<file path="config.mk">
export PLATFORM = ihp-sg13g2
export DESIGN_NAME = unidad_control
export DESIGN_NICKNAME = d
export VERILOG_FILES = /design/src/rtl/arm_pkg.sv /design/src/rtl/cond_logic.sv /design/src/rtl/unidad_control.sv
export SDC_FILE = /design/constraint.sdc
export NUM_CORES = 1
export LEC_CHECK = 0
export BUFFER_PORTS_ARGS = -buffer_cell sg13g2_buf_2
export CAP_MARGIN = 20
export CORE_MARGIN = 20
export CORE_UTILIZATION = 35
export CTS_BUF_LIST = sg13g2_buf_8
export DETAILED_ROUTE_END_ITERATION = 8
export PLACE_DENSITY = 0.73
export SLEW_MARGIN = 20
export SYNTH_ARGS = -nofsm -noshare
export SYNTH_HDL_FRONTEND = slang
export SYNTH_SLANG_ARGS = --single-unit
</file>
<file path="constraint.sdc">
create_clock -name clk -period 1.12 [get_ports clk]
set_clock_uncertainty 0.05 [all_clocks]
set_input_delay 0.224 -clock clk [delete_from_list [all_inputs] [get_ports clk]]
set_output_delay 0.224 -clock clk [all_outputs]
set_load 0.005 [all_outputs]
</file>
<file path="src/rtl/arm_pkg.sv">
// Shared types and encodings for the ARMv4 multicycle control unit.
// The per-state control vector lives here so the FSM and its output register agree on one table.
package arm_pkg;

  typedef enum logic [3:0] {
    S_FETCH,
    S_DECODE,
    S_MEMADR,
    S_MEMRD,
    S_MEMWB,
    S_MEMWR,
    S_EXECUTER,
    S_EXECUTEI,
    S_ALUWB,
    S_BRANCH
  } state_e;

  localparam logic [1:0] OP_DP  = 2'b00;
  localparam logic [1:0] OP_MEM = 2'b01;
  localparam logic [1:0] OP_BR  = 2'b10;

  localparam logic [3:0] CMD_AND = 4'b0000;
  localparam logic [3:0] CMD_SUB = 4'b0010;
  localparam logic [3:0] CMD_ADD = 4'b0100;
  localparam logic [3:0] CMD_CMP = 4'b1010;
  localparam logic [3:0] CMD_ORR = 4'b1100;

  localparam logic [1:0] ALU_ADD = 2'b00;
  localparam logic [1:0] ALU_SUB = 2'b01;
  localparam logic [1:0] ALU_AND = 2'b10;
  localparam logic [1:0] ALU_ORR = 2'b11;

  localparam logic [3:0] COND_EQ = 4'b0000;
  localparam logic [3:0] COND_NE = 4'b0001;
  localparam logic [3:0] COND_CS = 4'b0010;
  localparam logic [3:0] COND_CC = 4'b0011;
  localparam logic [3:0] COND_MI = 4'b0100;
  localparam logic [3:0] COND_PL = 4'b0101;
  localparam logic [3:0] COND_VS = 4'b0110;
  localparam logic [3:0] COND_VC = 4'b0111;
  localparam logic [3:0] COND_HI = 4'b1000;
  localparam logic [3:0] COND_LS = 4'b1001;
  localparam logic [3:0] COND_GE = 4'b1010;
  localparam logic [3:0] COND_LT = 4'b1011;
  localparam logic [3:0] COND_GT = 4'b1100;
  localparam logic [3:0] COND_LE = 4'b1101;
  localparam logic [3:0] COND_AL = 4'b1110;
  localparam logic [3:0] COND_NV = 4'b1111;

  typedef struct packed {
    logic       ir_write;
    logic       next_pc;
    logic       reg_w;
    logic       mem_w;
    logic       branch;
    logic       alu_op;
    logic       adr_src;
    logic [1:0] result_src;
    logic [1:0] alu_src_a;
    logic [1:0] alu_src_b;
  } ctrl_t;

  function automatic ctrl_t state_ctrl(state_e s);
    ctrl_t c;
    c = '0;
    case (s)
      S_FETCH: begin
        c.ir_write   = 1'b1;
        c.next_pc    = 1'b1;
        c.alu_src_a  = 2'b01;
        c.alu_src_b  = 2'b10;
        c.result_src = 2'b10;
      end
      S_DECODE: begin
        c.alu_src_a  = 2'b01;
        c.alu_src_b  = 2'b10;
        c.result_src = 2'b10;
      end
      S_MEMADR:   c.alu_src_b = 2'b01;
      S_MEMRD:    c.adr_src = 1'b1;
      S_MEMWB: begin
        c.result_src = 2'b01;
        c.reg_w      = 1'b1;
      end
      S_MEMWR: begin
        c.adr_src = 1'b1;
        c.mem_w   = 1'b1;
      end
      S_EXECUTER: c.alu_op = 1'b1;
      S_EXECUTEI: begin
        c.alu_src_b = 2'b01;
        c.alu_op    = 1'b1;
      end
      S_ALUWB:    c.reg_w = 1'b1;
      S_BRANCH: begin
        c.alu_src_a  = 2'b10;
        c.alu_src_b  = 2'b01;
        c.result_src = 2'b10;
        c.branch     = 1'b1;
      end
      default: c = '0;
    endcase
    return c;
  endfunction

endpackage

</file>
<file path="src/rtl/cond_logic.sv">
// NZCV flags register, condition check and the conditional gating of the
// register-file, data-memory and PC write enables.
module cond_logic
  import arm_pkg::*;
(
  input  logic       clk,
  input  logic       reset,
  input  logic [3:0] cond,
  input  logic [3:0] alu_flags,
  input  logic [1:0] flag_w,
  input  logic       reg_w,
  input  logic       mem_w,
  input  logic       next_pc,
  input  logic       branch,
  input  logic       no_write,
  input  logic       rd_is_pc,
  output logic       reg_write,
  output logic       mem_write,
  output logic       pc_write
);

  logic [3:0] flags;
  logic       n, z, c, v;
  logic       cond_ex;
  logic       cond_ex_r;
  logic       pcs;
  logic       pc_cond;

  assign {n, z, c, v} = flags;

  always_comb begin
    // NOTE: every path assigns cond_ex because of this default, so no latch is inferred.
    cond_ex = 1'b0;
    case (cond)
      COND_EQ: cond_ex = z;
      COND_NE: cond_ex = ~z;
      COND_CS: cond_ex = c;
      COND_CC: cond_ex = ~c;
      COND_MI: cond_ex = n;
      COND_PL: cond_ex = ~n;
      COND_VS: cond_ex = v;
      COND_VC: cond_ex = ~v;
      COND_HI: cond_ex = c & ~z;
      COND_LS: cond_ex = ~c | z;
      COND_GE: cond_ex = (n == v);
      COND_LT: cond_ex = (n != v);
      COND_GT: cond_ex = ~z & (n == v);
      COND_LE: cond_ex = z | (n != v);
      COND_AL: cond_ex = 1'b1;
      COND_NV: cond_ex = 1'b0;
    endcase
  end

  // cond_ex_r freezes the verdict from EXECUTE so a flag-setting instruction
  // cannot change its own writeback outcome.
  always_ff @(posedge clk) begin
    // NOTE: non-blocking assignments keep every flop updating from pre-edge values.
    if (reset) begin
      flags     <= 4'b0000;
      cond_ex_r <= 1'b0;
    end else begin
      cond_ex_r <= cond_ex;
      if (flag_w[1] & cond_ex) flags[3:2] <= alu_flags[3:2];
      if (flag_w[0] & cond_ex) flags[1:0] <= alu_flags[1:0];
    end
  end

  // reg_w is only raised in the writeback states, so it doubles as the
  // selector for the latched condition on the PC path.
  assign pcs       = (rd_is_pc & reg_w) | branch;
  assign pc_cond   = reg_w ? cond_ex_r : cond_ex;
  assign pc_write  = next_pc | (pcs & pc_cond);
  assign reg_write = reg_w & cond_ex_r & ~no_write;
  assign mem_write = mem_w & cond_ex;

endmodule

</file>
<file path="src/rtl/unidad_control.sv">
// Multicycle ARMv4 control unit: Moore FSM with a registered control vector,
// ALU/instruction decode, and the conditional-execution block.
module unidad_control
  import arm_pkg::*;
(
  input  logic        clk,
  input  logic        reset,
  input  logic [31:0] Instr,
  input  logic [3:0]  ALUFlags,
  output logic        PCWrite,
  output logic        IRWrite,
  output logic        RegWrite,
  output logic        MemWrite,
  output logic        AdrSrc,
  output logic [1:0]  ResultSrc,
  output logic [1:0]  ALUSrcA,
  output logic [1:0]  ALUSrcB,
  output logic [1:0]  ImmSrc,
  output logic [1:0]  RegSrc,
  output logic [1:0]  ALUControl
);

  logic [3:0] cond;
  logic [1:0] op;
  logic [5:0] funct;
  logic [3:0] cmd;
  logic [3:0] rd;
  logic       unused_instr_bits;

  assign cond  = Instr[31:28];
  assign op    = Instr[27:26];
  assign funct = Instr[25:20];
  assign cmd   = funct[4:1];
  assign rd    = Instr[15:12];
  assign unused_instr_bits = ^{Instr[19:16], Instr[11:0]};

  state_e state;
  state_e next_state;
  ctrl_t  ctrl_r;
  ctrl_t  ctrl;

  always_comb begin
    next_state = S_FETCH;
    case (state)
      S_FETCH:  next_state = S_DECODE;
      S_DECODE: begin
        case (op)
          OP_MEM:  next_state = S_MEMADR;
          OP_DP:   next_state = funct[5] ? S_EXECUTEI : S_EXECUTER;
          OP_BR:   next_state = S_BRANCH;
          default: next_state = S_FETCH;
        endcase
      end
      S_MEMADR:   next_state = funct[0] ? S_MEMRD : S_MEMWR;
      S_MEMRD:    next_state = S_MEMWB;
      S_EXECUTER: next_state = S_ALUWB;
      S_EXECUTEI: next_state = S_ALUWB;
      default:    next_state = S_FETCH;
    endcase
  end

  // The control vector is registered alongside the state so it is glitch-free.
  always_ff @(posedge clk) begin
    if (reset) begin
      state  <= S_FETCH;
      ctrl_r <= state_ctrl(S_FETCH);
    end else begin
      state  <= next_state;
      ctrl_r <= state_ctrl(next_state);
    end
  end

  // While reset is held the state register may still be mid-instruction;
  // present the FETCH vector so nothing but IR/PC can be written.
  assign ctrl = reset ? state_ctrl(S_FETCH) : ctrl_r;

  logic [1:0] flag_w;
  logic       no_write;

  always_comb begin
    ALUControl = ALU_ADD;
    flag_w     = 2'b00;
    if (ctrl.alu_op) begin
      case (cmd)
        CMD_ADD: ALUControl = ALU_ADD;
        CMD_SUB: ALUControl = ALU_SUB;
        CMD_AND: ALUControl = ALU_AND;
        CMD_ORR: ALUControl = ALU_ORR;
        CMD_CMP: ALUControl = ALU_SUB;
        default: ALUControl = ALU_ADD;
      endcase
      flag_w[1] = funct[0];
      flag_w[0] = funct[0] & ((cmd == CMD_ADD) | (cmd == CMD_SUB) | (cmd == CMD_CMP));
    end
  end

  // Taken straight from the instruction so a compare stays suppressed in ALUWB.
  assign no_write = (op == OP_DP) & (cmd == CMD_CMP);

  assign ImmSrc    = op;
  assign RegSrc    = {op == OP_MEM, op == OP_BR};
  assign IRWrite   = ctrl.ir_write;
  assign AdrSrc    = ctrl.adr_src;
  assign ResultSrc = ctrl.result_src;
  assign ALUSrcA   = ctrl.alu_src_a;
  assign ALUSrcB   = ctrl.alu_src_b;

  cond_logic u_cond_logic (
    .clk       (clk),
    .reset     (reset),
    .cond      (cond),
    .alu_flags (ALUFlags),
    .flag_w    (flag_w),
    .reg_w     (ctrl.reg_w),
    .mem_w     (ctrl.mem_w),
    .next_pc   (ctrl.next_pc),
    .branch    (ctrl.branch),
    .no_write  (no_write),
    .rd_is_pc  (rd == 4'hF),
    .reg_write (RegWrite),
    .mem_write (MemWrite),
    .pc_write  (PCWrite)
  );

endmodule

</file>
==> results of run 1 <==
==> cell usage after synthesis (all sizes together) <==
cell / n
dfrbpq: 20
nor2b: 18
nor2: 10
o21ai: 10
inv: 9
a21oi: 8
nor3: 8
mux2: 7
buf: 6
nand3b: 5
or2: 5
nand2b: 4
and2: 3
nand2: 3
a21o: 2
nand3: 2
or3: 2
xnor2: 2
a221oi: 1
and3: 1
and4: 1
nand4: 1
tiehi: 1
xor2: 1
==> placed cells by master (no fill, tap or decap), types with 2 or more instances in the layout <==
master,netlist,layout
sg13g2_buf_2,0,39
sg13g2_buf_1,4,28
sg13g2_tiehi,1,20
sg13g2_nor2b_1,18,18
sg13g2_dfrbpq_1,20,18
sg13g2_o21ai_1,10,10
sg13g2_nor2_1,10,10
sg13g2_inv_1,9,9
sg13g2_a21oi_1,7,7
sg13g2_nor3_1,8,7
sg13g2_or2_1,5,5
sg13g2_mux2_1,5,5
sg13g2_nand3b_1,5,5
sg13g2_buf_8,1,5
sg13g2_nand2b_1,4,4
sg13g2_nand2_1,3,3
sg13g2_and2_1,3,3
sg13g2_or3_1,2,2
sg13g2_xnor2_1,2,2
sg13g2_nand3_1,2,2
sg13g2_mux2_2,2,2
sg13g2_dfrbpq_2,0,2
==> what timing repair did <==
| item | in CTS | in global routing |
|---|---|---|
| resized for setup | 2 | 1 |
| setup endpoints to repair | 6 | 8 |
| setup buffers | 2 | 0 |
| cloned | 0 | 0 |
| pin swaps | 2 | 2 |
==> cell families (layout without fill, tap and decap cells) <==
group           after synthesis  after routing
xor+xnor                      3              3
mux                           7              7
simple gates                 63             63
compound gates               21             21
buf+inv                      15             81
flops                        20             20
other cells                   1             20
==> registers in the layout, indices dropped and copies added (netlist names) <==
| name | count |
|---|---|
| ctrl_r | 11 |
| u_cond_logic.flags | 4 |
| u_cond_logic.cond_ex_r | 1 |
| state | 4 |
==> per-stage QoR <==
stage                     instance area (sq um)  TNS, ns  hold WS [ns]  power, mW   util
final                                      2830   -0.875         0.229       1.70  0.516
after global routing                       2830    -1.30         0.220       1.78  0.516
after CTS                                  2830   -0.907         0.225       1.72  0.516
after detailed placement                   2690    -1.29         0.237       1.20  0.491
after global placement                     2690    -1.18         0.228       1.20  0.491
after floorplan                            2210        0         0.199       1.12      -
==> worst register-to-register path, stage by stage (launching register included) <==
cell and delay [ns]:
sg13g2_dfrbpq_2 0.20, sg13g2_nand3b_1 0.08, sg13g2_o21ai_1 0.06, sg13g2_a221oi_1 0.16
sg13g2_a21o_2 0.12, sg13g2_buf_1 0.09, sg13g2_mux2_2 0.20, sg13g2_mux2_1 0.14
==> worst max-delay path by stage <==
| stage | to | slack [ns] |
|---|---|---|
| 2_1_floorplan | PCWrite | 0.02 |
| 3_3_place_gp | PCWrite | -0.22 |
| 5_1_grt | MemWrite | -0.36 |
| 6_report | MemWrite | -0.27 |
| 3_5_place_dp | MemWrite | -0.24 |
| 4_1_cts | MemWrite | -0.28 |
==> layout make-up <==
cell class | instances | area (sq um)
fill | 325 | 2650
sequential | 20 | 983
multi-input combinational | 94 | 976
timing repair buffer | 67 | 557
tie | 20 | 145
clock buffer | 5 | 118
inverter | 9 | 49.0
==> power groups by stage <==
stage	logic (mW)	registers, mW	clock network, mW
after floorplan	0.101	1.02	0
after global placement	0.183	1.02	0
after detailed placement	0.184	1.02	0
after CTS	0.187	1.01	0.521
after global routing	0.207	1.01	0.556
final	0.185	1.01	0.506
==> per-layer routing <==
layer / track usage / vias up / wire [um]
Metal1: - / 600 / -
Metal2: 0.113 / 404 / 2400
Metal3: 0.0686 / 6 / 1670
Metal4: 0 / 0 / 16
Metal5: 0 / - / 0
==> impl_metrics.prom, run 1 <==
# TYPE chip_impl_metric gauge
chip_impl_metric{name="syn-cell-area",unit="sq um"} 2070
chip_impl_metric{name="count_of_state_elements_after_synthesis",unit=""} 20
chip_impl_metric{name="timing.reg2reg.worst_path_depth",unit=""} 7
chip_impl_metric{name="routed_via_density",unit=""} 4.70
chip_impl_metric{name="clk_transition_reported_paths",unit="ns"} 0.03
chip_impl_info{name="synth_area_leaders",value="sg13g2_dfrbpq_1 (47%), sg13g2_nor2b_1 (7.9%), sg13g2_mux2_1 (4.4%)"} 1
chip_impl_metric{name="setup_ws",unit="ns"} -0.273
chip_impl_info{name="yosys.area.top_type",value="sg13g2_dfrbpq_1"} 1
chip_impl_info{name="root_buffer",value="sg13g2_buf_8"} 1
chip_impl_metric{name="yosys_warnings",unit=""} 1
chip_impl_metric{name="overflow",unit=""} 0
chip_impl_info{name="path_class",value="reg -> out"} 1
chip_impl_metric{name="ys_types",unit=""} 29
chip_impl_info{name="critical_path.cell_chain",value="nand3b_1 -> o21ai_1 -> a221oi_1 -> a21o_2 -> xnor2_1 -> nor3_1 -> buf_2"} 1
chip_impl_metric{name="sequentialPowerShare",unit=""} 0.595
chip_impl_metric{name="pins_over_their_fanout_limit",unit=""} 0
chip_impl_info{name="crit_path_start_kind",value="flop"} 1
chip_impl_metric{name="area_growth_syn_to_layout",unit="%"} 36.5
chip_impl_info{name="grt_setup_unrepaired",value="true"} 1
chip_impl_metric{name="critical_path.max_fanout",unit=""} 5
chip_impl_metric{name="fmax",unit="MHz"} 718
chip_impl_metric{name="worst_path_buffer_plus_inverter_count",unit=""} 1
chip_impl_metric{name="required_time_reported_for_the_critical_path_endpoint",unit="ns"} 0.85
chip_impl_metric{name="detailed_place_hpwl",unit="um"} 3490
chip_impl_metric{name="critPathMaxStageDelay",unit="ns"} 0.20
chip_impl_metric{name="p_switching",unit="mW"} 0.277
chip_impl_metric{name="routedWlPerCell",unit="um"} 19.0
chip_impl_metric{name="xor_xnor_fraction_of_synth_area",unit=""} 0.0210
chip_impl_metric{name="die_height",unit="um"} 117
chip_impl_metric{name="peakVddDrop",unit="mV"} 13.7
chip_impl_metric{name="clock_power_share",unit=""} 0.297
chip_impl_metric{name="instances_no_fill",unit=""} 215
chip_impl_info{name="largest_family_of_logic_cells_by_synthesized_area",value="simple AND/OR/NAND/NOR gates"} 1
chip_impl_metric{name="placement_rows",unit=""} 19
chip_impl_metric{name="clock_path_buffers",unit=""} 2
chip_impl_info{name="regToRegStartpoint",value="u_cond_logic.flags[3]"} 1
chip_impl_metric{name="cap_violations",unit=""} 0
chip_impl_metric{name="synth_largest_type_area_fraction",unit=""} 0.473
chip_impl_metric{name="clk_latency",unit="ns"} 0.14
chip_impl_metric{name="r2r_slack",unit="ns"} -0.09
chip_impl_metric{name="comb_power_share",unit=""} 0.109
chip_impl_metric{name="hold_path_depth",unit=""} 2
chip_impl_metric{name="drt_pass1_iterations",unit=""} 4
chip_impl_info{name="outcome",value="finished, violations left"} 1
chip_impl_metric{name="port-buffer-count",unit=""} 38
chip_impl_metric{name="synth_compound_area_frac",unit=""} 0.102
chip_impl_metric{name="syn_avg_cell_area",unit="sq um"} 15.9
chip_impl_metric{name="final_antenna_net_count",unit=""} 0
chip_impl_metric{name="cellLeakagePower",unit="nW"} 180
chip_impl_metric{name="finalWeightedCongestion",unit=""} 0.516
chip_impl_info{name="critical_path.top_delay_family",value="compound AO/OA/AOI/OAI gates"} 1
chip_impl_metric{name="detailedRoute.firstIterationViolations",unit=""} 47
chip_impl_metric{name="final-hold-violation-count",unit=""} 0
chip_impl_info{name="endpoint_kind",value="primary output"} 1
chip_impl_metric{name="tapcell.inserted",unit=""} 0
chip_impl_metric{name="floorplan.die.width",unit="um"} 117
chip_impl_metric{name="detailroute.via_count",unit=""} 1010
chip_impl_info{name="critical_path.slowest_cell",value="sg13g2_dfrbpq_2"} 1
chip_impl_metric{name="placement.setup.worst_slack",unit="ns"} -0.238
chip_impl_metric{name="total_grt_usage",unit=""} 0.0440
chip_impl_metric{name="remaining_drc_errors",unit=""} 0
chip_impl_metric{name="num_io_pins",unit=""} 55
chip_impl_metric{name="initial_utilization",unit=""} 0.378
chip_impl_metric{name="p_int",unit="mW"} 1.43
chip_impl_metric{name="maxSlewHeadroom",unit=""} 0.899
chip_impl_info{name="worstSetupStartpoint",value="u_cond_logic.flags[3]"} 1
chip_impl_info{name="r2r_end",value="u_cond_logic.flags[2]"} 1
chip_impl_metric{name="ctsHtreeMaxLevel",unit=""} 2
chip_impl_metric{name="die_area",unit="sq um"} 13700
chip_impl_info{name="min_to",value="u_cond_logic.flags[0]"} 1
chip_impl_metric{name="worst_ep_arrival_time",unit="ns"} 1.12
chip_impl_metric{name="diodes",unit=""} 0
chip_impl_metric{name="yosysSeqAreaShare",unit=""} 0.473
chip_impl_metric{name="sink_count_of_the_clock_tree",unit=""} 20
chip_impl_metric{name="crit_path_depth",unit=""} 7
chip_impl_metric{name="yosys-mux-area-fraction",unit=""} 0.0630
chip_impl_metric{name="first_global_vias",unit=""} 1029
chip_impl_metric{name="min_period_over_period",unit=""} 1.24
chip_impl_info{name="hold_start",value="ALUFlags[0]"} 1
chip_impl_metric{name="layout.nets",unit=""} 255
chip_impl_metric{name="timing.final.max_slew_violations",unit=""} 0
chip_impl_metric{name="grt_start_max_net_pins",unit=""} 9
chip_impl_metric{name="setup_viol",unit=""} 6
chip_impl_metric{name="crit_path_time_final",unit="ns"} 1.39
chip_impl_info{name="failed_checks",value="setup timing"} 1
chip_impl_metric{name="grt_antenna_before_repair",unit=""} 0
chip_impl_metric{name="sw_frac_of_total",unit=""} 0.163
chip_impl_metric{name="totalWireLength",unit="um"} 4080
chip_impl_metric{name="power_density",unit="nW/um^2"} 602
chip_impl_metric{name="synth_simple_gate_area_frac",unit=""} 0.282
chip_impl_metric{name="core",unit="sq um"} 5480
chip_impl_metric{name="grt_pass1_wl",unit="um"} 6460
chip_impl_info{name="holdCritPathClass",value="in -> reg"} 1
chip_impl_metric{name="timing_worst_slew_pin_value",unit="ns"} 0.254
chip_impl_metric{name="post_synth_inst_count",unit=""} 130
chip_impl_metric{name="cts_inserted_buffers",unit=""} 5
chip_impl_metric{name="cts_hold_repair.buffers",unit=""} 0
chip_impl_info{name="tritoncts_clock_tree",value="built"} 1
chip_impl_metric{name="final_layout_size_suffix_gt1_frac",unit=""} 0.237
chip_impl_metric{name="place.detailed.instances",unit=""} 209
(Power assumes the default switching activity.)
==> run 2: changes to the inputs <==
ABC_AREA = 1   (was default)
CTS_CLUSTER_DIAMETER = 80   (was default)
PLACE_DENSITY = 0.72   (was 0.73)
==> impl_metrics.prom, run 2 <==
# TYPE chip_impl_metric gauge
chip_impl_info{name="min_to",value="u_cond_logic.flags[3]"} 1
chip_impl_metric{name="place.detailed.instances",unit=""} 247
chip_impl_metric{name="cellLeakagePower",unit="nW"} 197
chip_impl_metric{name="worst_ep_arrival_time",unit="ns"} 1.10
chip_impl_metric{name="synth_largest_type_area_fraction",unit=""} 0.439
chip_impl_info{name="outcome",value="finished, violations left"} 1
chip_impl_metric{name="clock_path_buffers",unit=""} 2
chip_impl_metric{name="drt_pass1_iterations",unit=""} 4
chip_impl_info{name="reg.largest.list",value="ctrl_r (11), state (4), u_cond_logic.flags (4)"} 1
chip_impl_metric{name="num_io_pins",unit=""} 55
chip_impl_info{name="largest-register",value="ctrl_r"} 1
chip_impl_metric{name="r2r_slack",unit="ns"} -0.14
chip_impl_metric{name="yosysSeqAreaShare",unit=""} 0.439
chip_impl_info{name="most-common-layout-cells",value="sg13g2_buf_2 (43), sg13g2_buf_1 (25), sg13g2_inv_1 (23), sg13g2_tiehi (20), sg13g2_dfrbpq_1 (18)"} 1
chip_impl_metric{name="overflow",unit=""} 0
chip_impl_metric{name="first_global_vias",unit=""} 1225
chip_impl_metric{name="detailedRoute.firstIterationViolations",unit=""} 60
chip_impl_info{name="count_leader_synth",value="sg13g2_inv_1"} 1
chip_impl_metric{name="area_growth_syn_to_layout",unit="%"} 38.7
chip_impl_info{name="crit_path_start_kind",value="flop"} 1
chip_impl_metric{name="final_layout_size_suffix_gt1_frac",unit=""} 0.345
chip_impl_metric{name="cts_hold_repair.buffers",unit=""} 0
chip_impl_info{name="failed_checks",value="setup timing"} 1
chip_impl_metric{name="crit_path_time_final",unit="ns"} 1.37
chip_impl_metric{name="hold_path_depth",unit=""} 3
chip_impl_info{name="grt_setup_unrepaired",value="true"} 1
chip_impl_metric{name="die_height",unit="um"} 120
chip_impl_metric{name="largest_register_ffs",unit=""} 11
chip_impl_metric{name="die_area",unit="sq um"} 14400
chip_impl_metric{name="core",unit="sq um"} 6020
chip_impl_metric{name="fmax",unit="MHz"} 730
chip_impl_info{name="regToRegStartpoint",value="u_cond_logic.flags[3]"} 1
chip_impl_metric{name="instances_no_fill",unit=""} 255
chip_impl_metric{name="yosys_warnings",unit=""} 1
chip_impl_metric{name="final_antenna_net_count",unit=""} 0
chip_impl_metric{name="count_of_state_elements_after_synthesis",unit=""} 20
chip_impl_metric{name="metal2Wirelength",unit="um"} 2470
chip_impl_info{name="endpoint_kind",value="primary output"} 1
chip_impl_metric{name="diodes",unit=""} 0
chip_impl_metric{name="ctsHtreeMaxLevel",unit=""} 2
chip_impl_metric{name="power_density",unit="nW/um^2"} 559
chip_impl_metric{name="setup_ws",unit="ns"} -0.250
chip_impl_metric{name="port-buffer-count",unit=""} 38
chip_impl_metric{name="cts_inserted_buffers",unit=""} 5
chip_impl_info{name="layout_commonest_cell",value="sg13g2_buf_2"} 1
chip_impl_info{name="root_buffer",value="sg13g2_buf_8"} 1
chip_impl_metric{name="power",unit="mW"} 1.73
chip_impl_metric{name="grt_pass1_wl",unit="um"} 7080
chip_impl_metric{name="clk_transition_reported_paths",unit="ns"} 0.03
chip_impl_metric{name="detailed_place_hpwl",unit="um"} 3630
chip_impl_metric{name="pins_over_their_fanout_limit",unit=""} 0
chip_impl_metric{name="timing_worst_slew_pin_value",unit="ns"} 0.175
chip_impl_metric{name="required_time_reported_for_the_critical_path_endpoint",unit="ns"} 0.85
chip_impl_metric{name="grt_start_max_net_pins",unit=""} 9
chip_impl_metric{name="post_synth_inst_count",unit=""} 167
chip_impl_metric{name="syn-cell-area",unit="sq um"} 2230
chip_impl_info{name="ys_top_cells_by_count",value="sg13g2_inv_1 (23), sg13g2_dfrbpq_1 (20), sg13g2_nand2_1 (20)"} 1
chip_impl_metric{name="timing.final.max_slew_violations",unit=""} 0
chip_impl_metric{name="placement_rows",unit=""} 20
chip_impl_metric{name="placement.setup.worst_slack",unit="ns"} -0.193
chip_impl_metric{name="grt_antenna_before_repair",unit=""} 0
chip_impl_metric{name="timing.reg2reg.worst_path_depth",unit=""} 13
chip_impl_metric{name="setup_viol",unit=""} 6
chip_impl_metric{name="remaining_drc_errors",unit=""} 0
chip_impl_metric{name="finalWeightedCongestion",unit=""} 0.543
chip_impl_info{name="tritoncts_clock_tree",value="built"} 1
chip_impl_info{name="path_class",value="reg -> out"} 1
chip_impl_metric{name="initial_utilization",unit=""} 0.371
chip_impl_info{name="yosys.area.top_type",value="sg13g2_dfrbpq_1"} 1
chip_impl_info{name="synthFlopType",value="sg13g2_dfrbpq_1"} 1
chip_impl_metric{name="peakVddDrop",unit="mV"} 7.95
chip_impl_info{name="hold_start",value="ALUFlags[3]"} 1
chip_impl_metric{name="wl_metal3",unit="um"} 1890
chip_impl_metric{name="ys_types",unit=""} 25
chip_impl_metric{name="metal4WireLength",unit="um"} 44
chip_impl_metric{name="floorplan.die.width",unit="um"} 120
chip_impl_metric{name="routedWlPerCell",unit="um"} 17.3
chip_impl_metric{name="total_grt_usage",unit=""} 0.0448
chip_impl_metric{name="clk_latency",unit="ns"} 0.14
chip_impl_metric{name="maxSlewHeadroom",unit=""} 0.930
chip_impl_metric{name="num-fill-cells",unit=""} 370
chip_impl_info{name="synth_area_leaders",value="sg13g2_dfrbpq_1 (44%), sg13g2_nand2_1 (6.5%), sg13g2_inv_1 (5.6%)"} 1
chip_impl_metric{name="cap_violations",unit=""} 0
chip_impl_metric{name="syn_avg_cell_area",unit="sq um"} 13.4
chip_impl_info{name="r2r_end",value="u_cond_logic.flags[3]"} 1
chip_impl_metric{name="critical_path.max_fanout",unit=""} 4
chip_impl_metric{name="layout.nets",unit=""} 295
chip_impl_metric{name="sink_count_of_the_clock_tree",unit=""} 20
chip_impl_metric{name="totalWireLength",unit="um"} 4400
chip_impl_metric{name="min_period_over_period",unit=""} 1.22
chip_impl_info{name="holdCritPathClass",value="in -> reg"} 1
chip_impl_metric{name="detailroute.via_count",unit=""} 1197
chip_impl_metric{name="final-hold-violation-count",unit=""} 0
chip_impl_metric{name="tapcell.inserted",unit=""} 0
chip_impl_metric{name="routed_via_density",unit=""} 4.69
[run 2: changes by cell type after synthesis, sizes merged, moves of 5 or more]
cell,previous run,this run
nand3,2,12
mux2,7,0
or2,5,0
nor2b,18,13
inv,9,28
nand2,3,31
o21ai,10,4
nor2,10,22
[run 2: cell families (layout without fill, tap and decap cells)]
kind of cell	count (synthesis)	in the layout	share of synthesized area
AO/OA/AOI/OAI	16	16	0.0674
flip-flops	20	20	0.439
AND/OR/NAND/NOR	95	95	0.389
buffers and inverters	33	102	0.0885
XOR/XNOR	2	2	0.0130
other	1	20	0.00325
[run 2: timing repair]
| action | CTS | global route |
|---|---|---|
| resized for setup | 8 | 7 |
| setup endpoints to repair | 6 | 10 |
| hold endpoints to repair | 0 | 0 |
| pin swaps | 2 | 2 |
| setup buffers | 2 | 1 |
[run 2: per-stage QoR]
stage	util	hold slack (ns)	instance area [sq um]	TNS [ns]
finish	0.514	0.223	3100	-1.01
global route	0.514	0.221	3100	-1.47
CTS	0.506	0.213	3050	-0.913
detailed placement	0.480	0.281	2890	-0.883
global placement	0.480	0.281	2890	-0.722
floorplan	-	0.234	2370	0
[run 2: power breakdown]
| group | switching [mW] | internal [mW] |
|---|---|---|
| registers | 0.00734 | 1.01 |
| clock network | 0.177 | 0.328 |
| logic | 0.115 | 0.0959 |
[run 2: area by class of cell]
type | count | area [sq um] | share of cell area
Timing Repair Buffer | 69 | 595 | 0.192
Sequential cell | 20 | 983 | 0.317
Clock buffer | 5 | 118 | 0.0381
Multi-Input combinational cell | 113 | 1100 | 0.354
Inverter | 28 | 161 | 0.0521
Tie cell | 20 | 145 | 0.0468
[run 2: layer usage]
layer   share of wire  track usage
Metal4          0.010            0
Metal5              0            0
Metal2           0.56        0.116
Metal3           0.43       0.0691
[run 2: worst max path at each step]
stage	start	end	slack, ns	cells after the start
after detailed placement	Instr[30]	PCWrite	-0.19	11
after floorplan	u_cond_logic.flags[3]	PCWrite	0.01	9
after CTS	u_cond_logic.flags[3]	PCWrite	-0.25	12
after global placement	Instr[30]	PCWrite	-0.16	11
final	u_cond_logic.flags[3]	MemWrite	-0.25	10
after global routing	u_cond_logic.flags[3]	PCWrite	-0.33	12
[run 2: critical path: stages (launching register included)]
cell	delay, ns
sg13g2_dfrbpq_2	0.21
sg13g2_xor2_1	0.13
sg13g2_nand2_2	0.07
sg13g2_nand2_2	0.04
sg13g2_nand2_2	0.04
sg13g2_nor2b_2	0.08
sg13g2_nor2b_2	0.08
sg13g2_buf_2	0.11
sg13g2_a21oi_2	0.06
sg13g2_and2_1	0.08
sg13g2_buf_2	0.07
==> run 3: changes to the inputs <==
SKIP_CTS_REPAIR_TIMING = 1   (was default)
==> impl_metrics.prom, run 3 (synthesis gave the netlist of run 2 again) <==
# TYPE chip_impl_metric gauge
chip_impl_metric{name="power_density",unit="nW/um^2"} 562
chip_impl_metric{name="clock_power_share",unit=""} 0.294
chip_impl_info{name="min_to",value="u_cond_logic.flags[2]"} 1
chip_impl_metric{name="power",unit="mW"} 1.73
chip_impl_metric{name="final_antenna_net_count",unit=""} 0
chip_impl_info{name="most-common-layout-cells",value="sg13g2_buf_2 (43), sg13g2_inv_1 (23), sg13g2_buf_1 (23), sg13g2_tiehi (20), sg13g2_dfrbpq_1 (18)"} 1
chip_impl_info{name="failed_checks",value="setup timing"} 1
chip_impl_metric{name="required_time_reported_for_the_critical_path_endpoint",unit="ns"} 0.85
chip_impl_metric{name="total_grt_usage",unit=""} 0.0442
chip_impl_metric{name="clock_path_buffers",unit=""} 2
chip_impl_metric{name="diodes",unit=""} 0
chip_impl_metric{name="pins_over_their_fanout_limit",unit=""} 0
chip_impl_metric{name="detailed_place.area",unit="sq um"} 2890
chip_impl_info{name="endpoint_kind",value="primary output"} 1
chip_impl_metric{name="hold_path_depth",unit=""} 3
chip_impl_metric{name="ctsHtreeMaxLevel",unit=""} 2
chip_impl_info{name="tritoncts_clock_tree",value="built"} 1
chip_impl_info{name="regToRegStartpoint",value="u_cond_logic.flags[3]"} 1
chip_impl_metric{name="overflow",unit=""} 0
chip_impl_info{name="path_class",value="reg -> out"} 1
chip_impl_metric{name="tapcell.inserted",unit=""} 0
chip_impl_metric{name="clk_latency",unit="ns"} 0.14
chip_impl_metric{name="floorplan.die.width",unit="um"} 120
chip_impl_info{name="r2r_end",value="u_cond_logic.flags[3]"} 1
chip_impl_info{name="critical_path.cell_chain",value="xor2_1 -> nand2_2 -> nand2_2 -> nand2_2 -> nor2b_2 -> nor2b_2 -> buf_2 -> a21oi_2 -> and2_1 -> buf_2"} 1
chip_impl_metric{name="p_int",unit="mW"} 1.43
chip_impl_metric{name="setup_ws",unit="ns"} -0.260
chip_impl_metric{name="sink_count_of_the_clock_tree",unit=""} 20
chip_impl_info{name="grt_setup_unrepaired",value="true"} 1
chip_impl_info{name="largest-register",value="ctrl_r"} 1
chip_impl_metric{name="num_io_pins",unit=""} 55
chip_impl_metric{name="r2r_slack",unit="ns"} -0.15
chip_impl_metric{name="crit_path_time_final",unit="ns"} 1.38
chip_impl_metric{name="layout.nets",unit=""} 293
chip_impl_metric{name="initial_utilization",unit=""} 0.371
chip_impl_metric{name="remaining_drc_errors",unit=""} 0
chip_impl_metric{name="totalWireLength",unit="um"} 4410
chip_impl_metric{name="largest_register_ffs",unit=""} 11
chip_impl_metric{name="first_global_vias",unit=""} 1207
chip_impl_metric{name="comb_power_share",unit=""} 0.120
chip_impl_info{name="hold_start",value="ALUFlags[2]"} 1
chip_impl_metric{name="critPathMaxStageDelay",unit="ns"} 0.21
chip_impl_metric{name="port-buffer-count",unit=""} 38
chip_impl_metric{name="peakVddDrop",unit="mV"} 7.96
chip_impl_metric{name="sequentialPowerShare",unit=""} 0.586
chip_impl_metric{name="drt_pass1_iterations",unit=""} 4
chip_impl_metric{name="timing_worst_slew_pin_value",unit="ns"} 0.175
chip_impl_info{name="layout_commonest_cell",value="sg13g2_buf_2"} 1
chip_impl_metric{name="detailroute.via_count",unit=""} 1174
chip_impl_metric{name="final_layout_size_suffix_gt1_frac",unit=""} 0.344
chip_impl_metric{name="placement_rows",unit=""} 20
chip_impl_metric{name="min_period_over_period",unit=""} 1.23
chip_impl_metric{name="detailed_place_hpwl",unit="um"} 3630
chip_impl_metric{name="worst_path_buffer_plus_inverter_count",unit=""} 2
chip_impl_metric{name="die_height",unit="um"} 120
chip_impl_metric{name="setup_viol",unit=""} 6
chip_impl_metric{name="core",unit="sq um"} 6020
chip_impl_info{name="critical_path.slowest_cell",value="sg13g2_dfrbpq_2"} 1
chip_impl_metric{name="detailedRoute.firstIterationViolations",unit=""} 62
chip_impl_metric{name="grt_start_max_net_pins",unit=""} 9
chip_impl_metric{name="metal4WireLength",unit="um"} 24
chip_impl_metric{name="fin_area",unit="sq um"} 3080
chip_impl_metric{name="final-hold-violation-count",unit=""} 0
chip_impl_metric{name="cts_inserted_buffers",unit=""} 5
chip_impl_metric{name="finalWeightedCongestion",unit=""} 0.543
chip_impl_metric{name="cap_violations",unit=""} 0
chip_impl_metric{name="timing.reg2reg.worst_path_depth",unit=""} 12
chip_impl_metric{name="wl_metal3",unit="um"} 1880
chip_impl_info{name="reg.largest.list",value="ctrl_r (11), state (4), u_cond_logic.flags (4)"} 1
chip_impl_metric{name="critical_path.max_fanout",unit=""} 4
chip_impl_info{name="critical_path.top_delay_family",value="simple AND/OR/NAND/NOR gates"} 1
chip_impl_metric{name="p_switching",unit="mW"} 0.300
chip_impl_info{name="dr.max_layer_used",value="Metal4"} 1
chip_impl_metric{name="die_area",unit="sq um"} 14400
chip_impl_info{name="worst_path_most_repeated_cell",value="sg13g2_nand2_2"} 1
chip_impl_metric{name="routedWlPerCell",unit="um"} 17.4
chip_impl_metric{name="metal2Wirelength",unit="um"} 2500
chip_impl_metric{name="area_growth_syn_to_layout",unit="%"} 37.9
chip_impl_metric{name="maxSlewHeadroom",unit=""} 0.930
chip_impl_metric{name="grt_antenna_before_repair",unit=""} 0
chip_impl_info{name="root_buffer",value="sg13g2_buf_8"} 1
chip_impl_info{name="crit_path_start_kind",value="flop"} 1
chip_impl_metric{name="timing.final.max_slew_violations",unit=""} 0
chip_impl_metric{name="cellLeakagePower",unit="nW"} 198
chip_impl_metric{name="routed_via_density",unit=""} 4.64
chip_impl_metric{name="fmax",unit="MHz"} 725
chip_impl_info{name="holdCritPathClass",value="in -> reg"} 1
chip_impl_metric{name="worst_ep_arrival_time",unit="ns"} 1.11
chip_impl_metric{name="sw_frac_of_total",unit=""} 0.173
chip_impl_info{name="outcome",value="finished, violations left"} 1
chip_impl_metric{name="grt_pass1_wl",unit="um"} 6980
chip_impl_metric{name="clk_transition_reported_paths",unit="ns"} 0.03
run 3: per-layer routing:
| layer | vias to the layer above | global-route usage |
|---|---|---|
| Metal1 | 690 | - |
| Metal3 | 4 | 0.0688 |
| Metal4 | 0 | 0 |
| Metal2 | 480 | 0.114 |
| Metal5 | - | 0 |
run 3: layout make-up:
class,count,area (sq um)
flip-flops and latches,20,983
tie cells,20,145
multi-input cells,113,1090
clock buffers,5,118
repair buffers,67,581
inverters,28,161
fillers,372,2940
run 3: metrics by stage:
stage                     hold WS (ns)  instances   util  setup TNS [ns]  worst slack, ns
after floorplan                  0.234        186      -               0           0.0103
after global placement           0.281        247  0.480          -0.722           -0.159
after detailed placement         0.281        247  0.480          -0.883           -0.193
after CTS                        0.235        252  0.499           -1.07           -0.298
after global routing             0.239        253  0.511           -1.51           -0.350
final                            0.241        253  0.511           -1.07           -0.260
run 3: worst max path at each step:
stage	startpoint	endpoint	slack (ns)	cells past startpoint
after floorplan	u_cond_logic.flags[3]	PCWrite	0.01	9
after global placement	Instr[30]	PCWrite	-0.16	11
after detailed placement	Instr[30]	PCWrite	-0.19	11
after CTS	u_cond_logic.flags[3]	PCWrite	-0.30	11
after global routing	u_cond_logic.flags[3]	PCWrite	-0.35	12
final	u_cond_logic.flags[3]	MemWrite	-0.26	10
run 3: power by group through the flow:
stage / logic [mW] / registers, mW / clock network (mW)
after floorplan: 0.111 / 1.02 / 0
after global placement: 0.195 / 1.02 / 0
after detailed placement: 0.198 / 1.02 / 0
after CTS: 0.199 / 1.01 / 0.522
after global routing: 0.234 / 1.02 / 0.546
final: 0.208 / 1.01 / 0.508
run 3: worst min-delay path, delay by kind of cell:
family,cells,cell delay (ns)
buffers and inverters,1,0.06
AND/OR/NAND/NOR,2,0.11
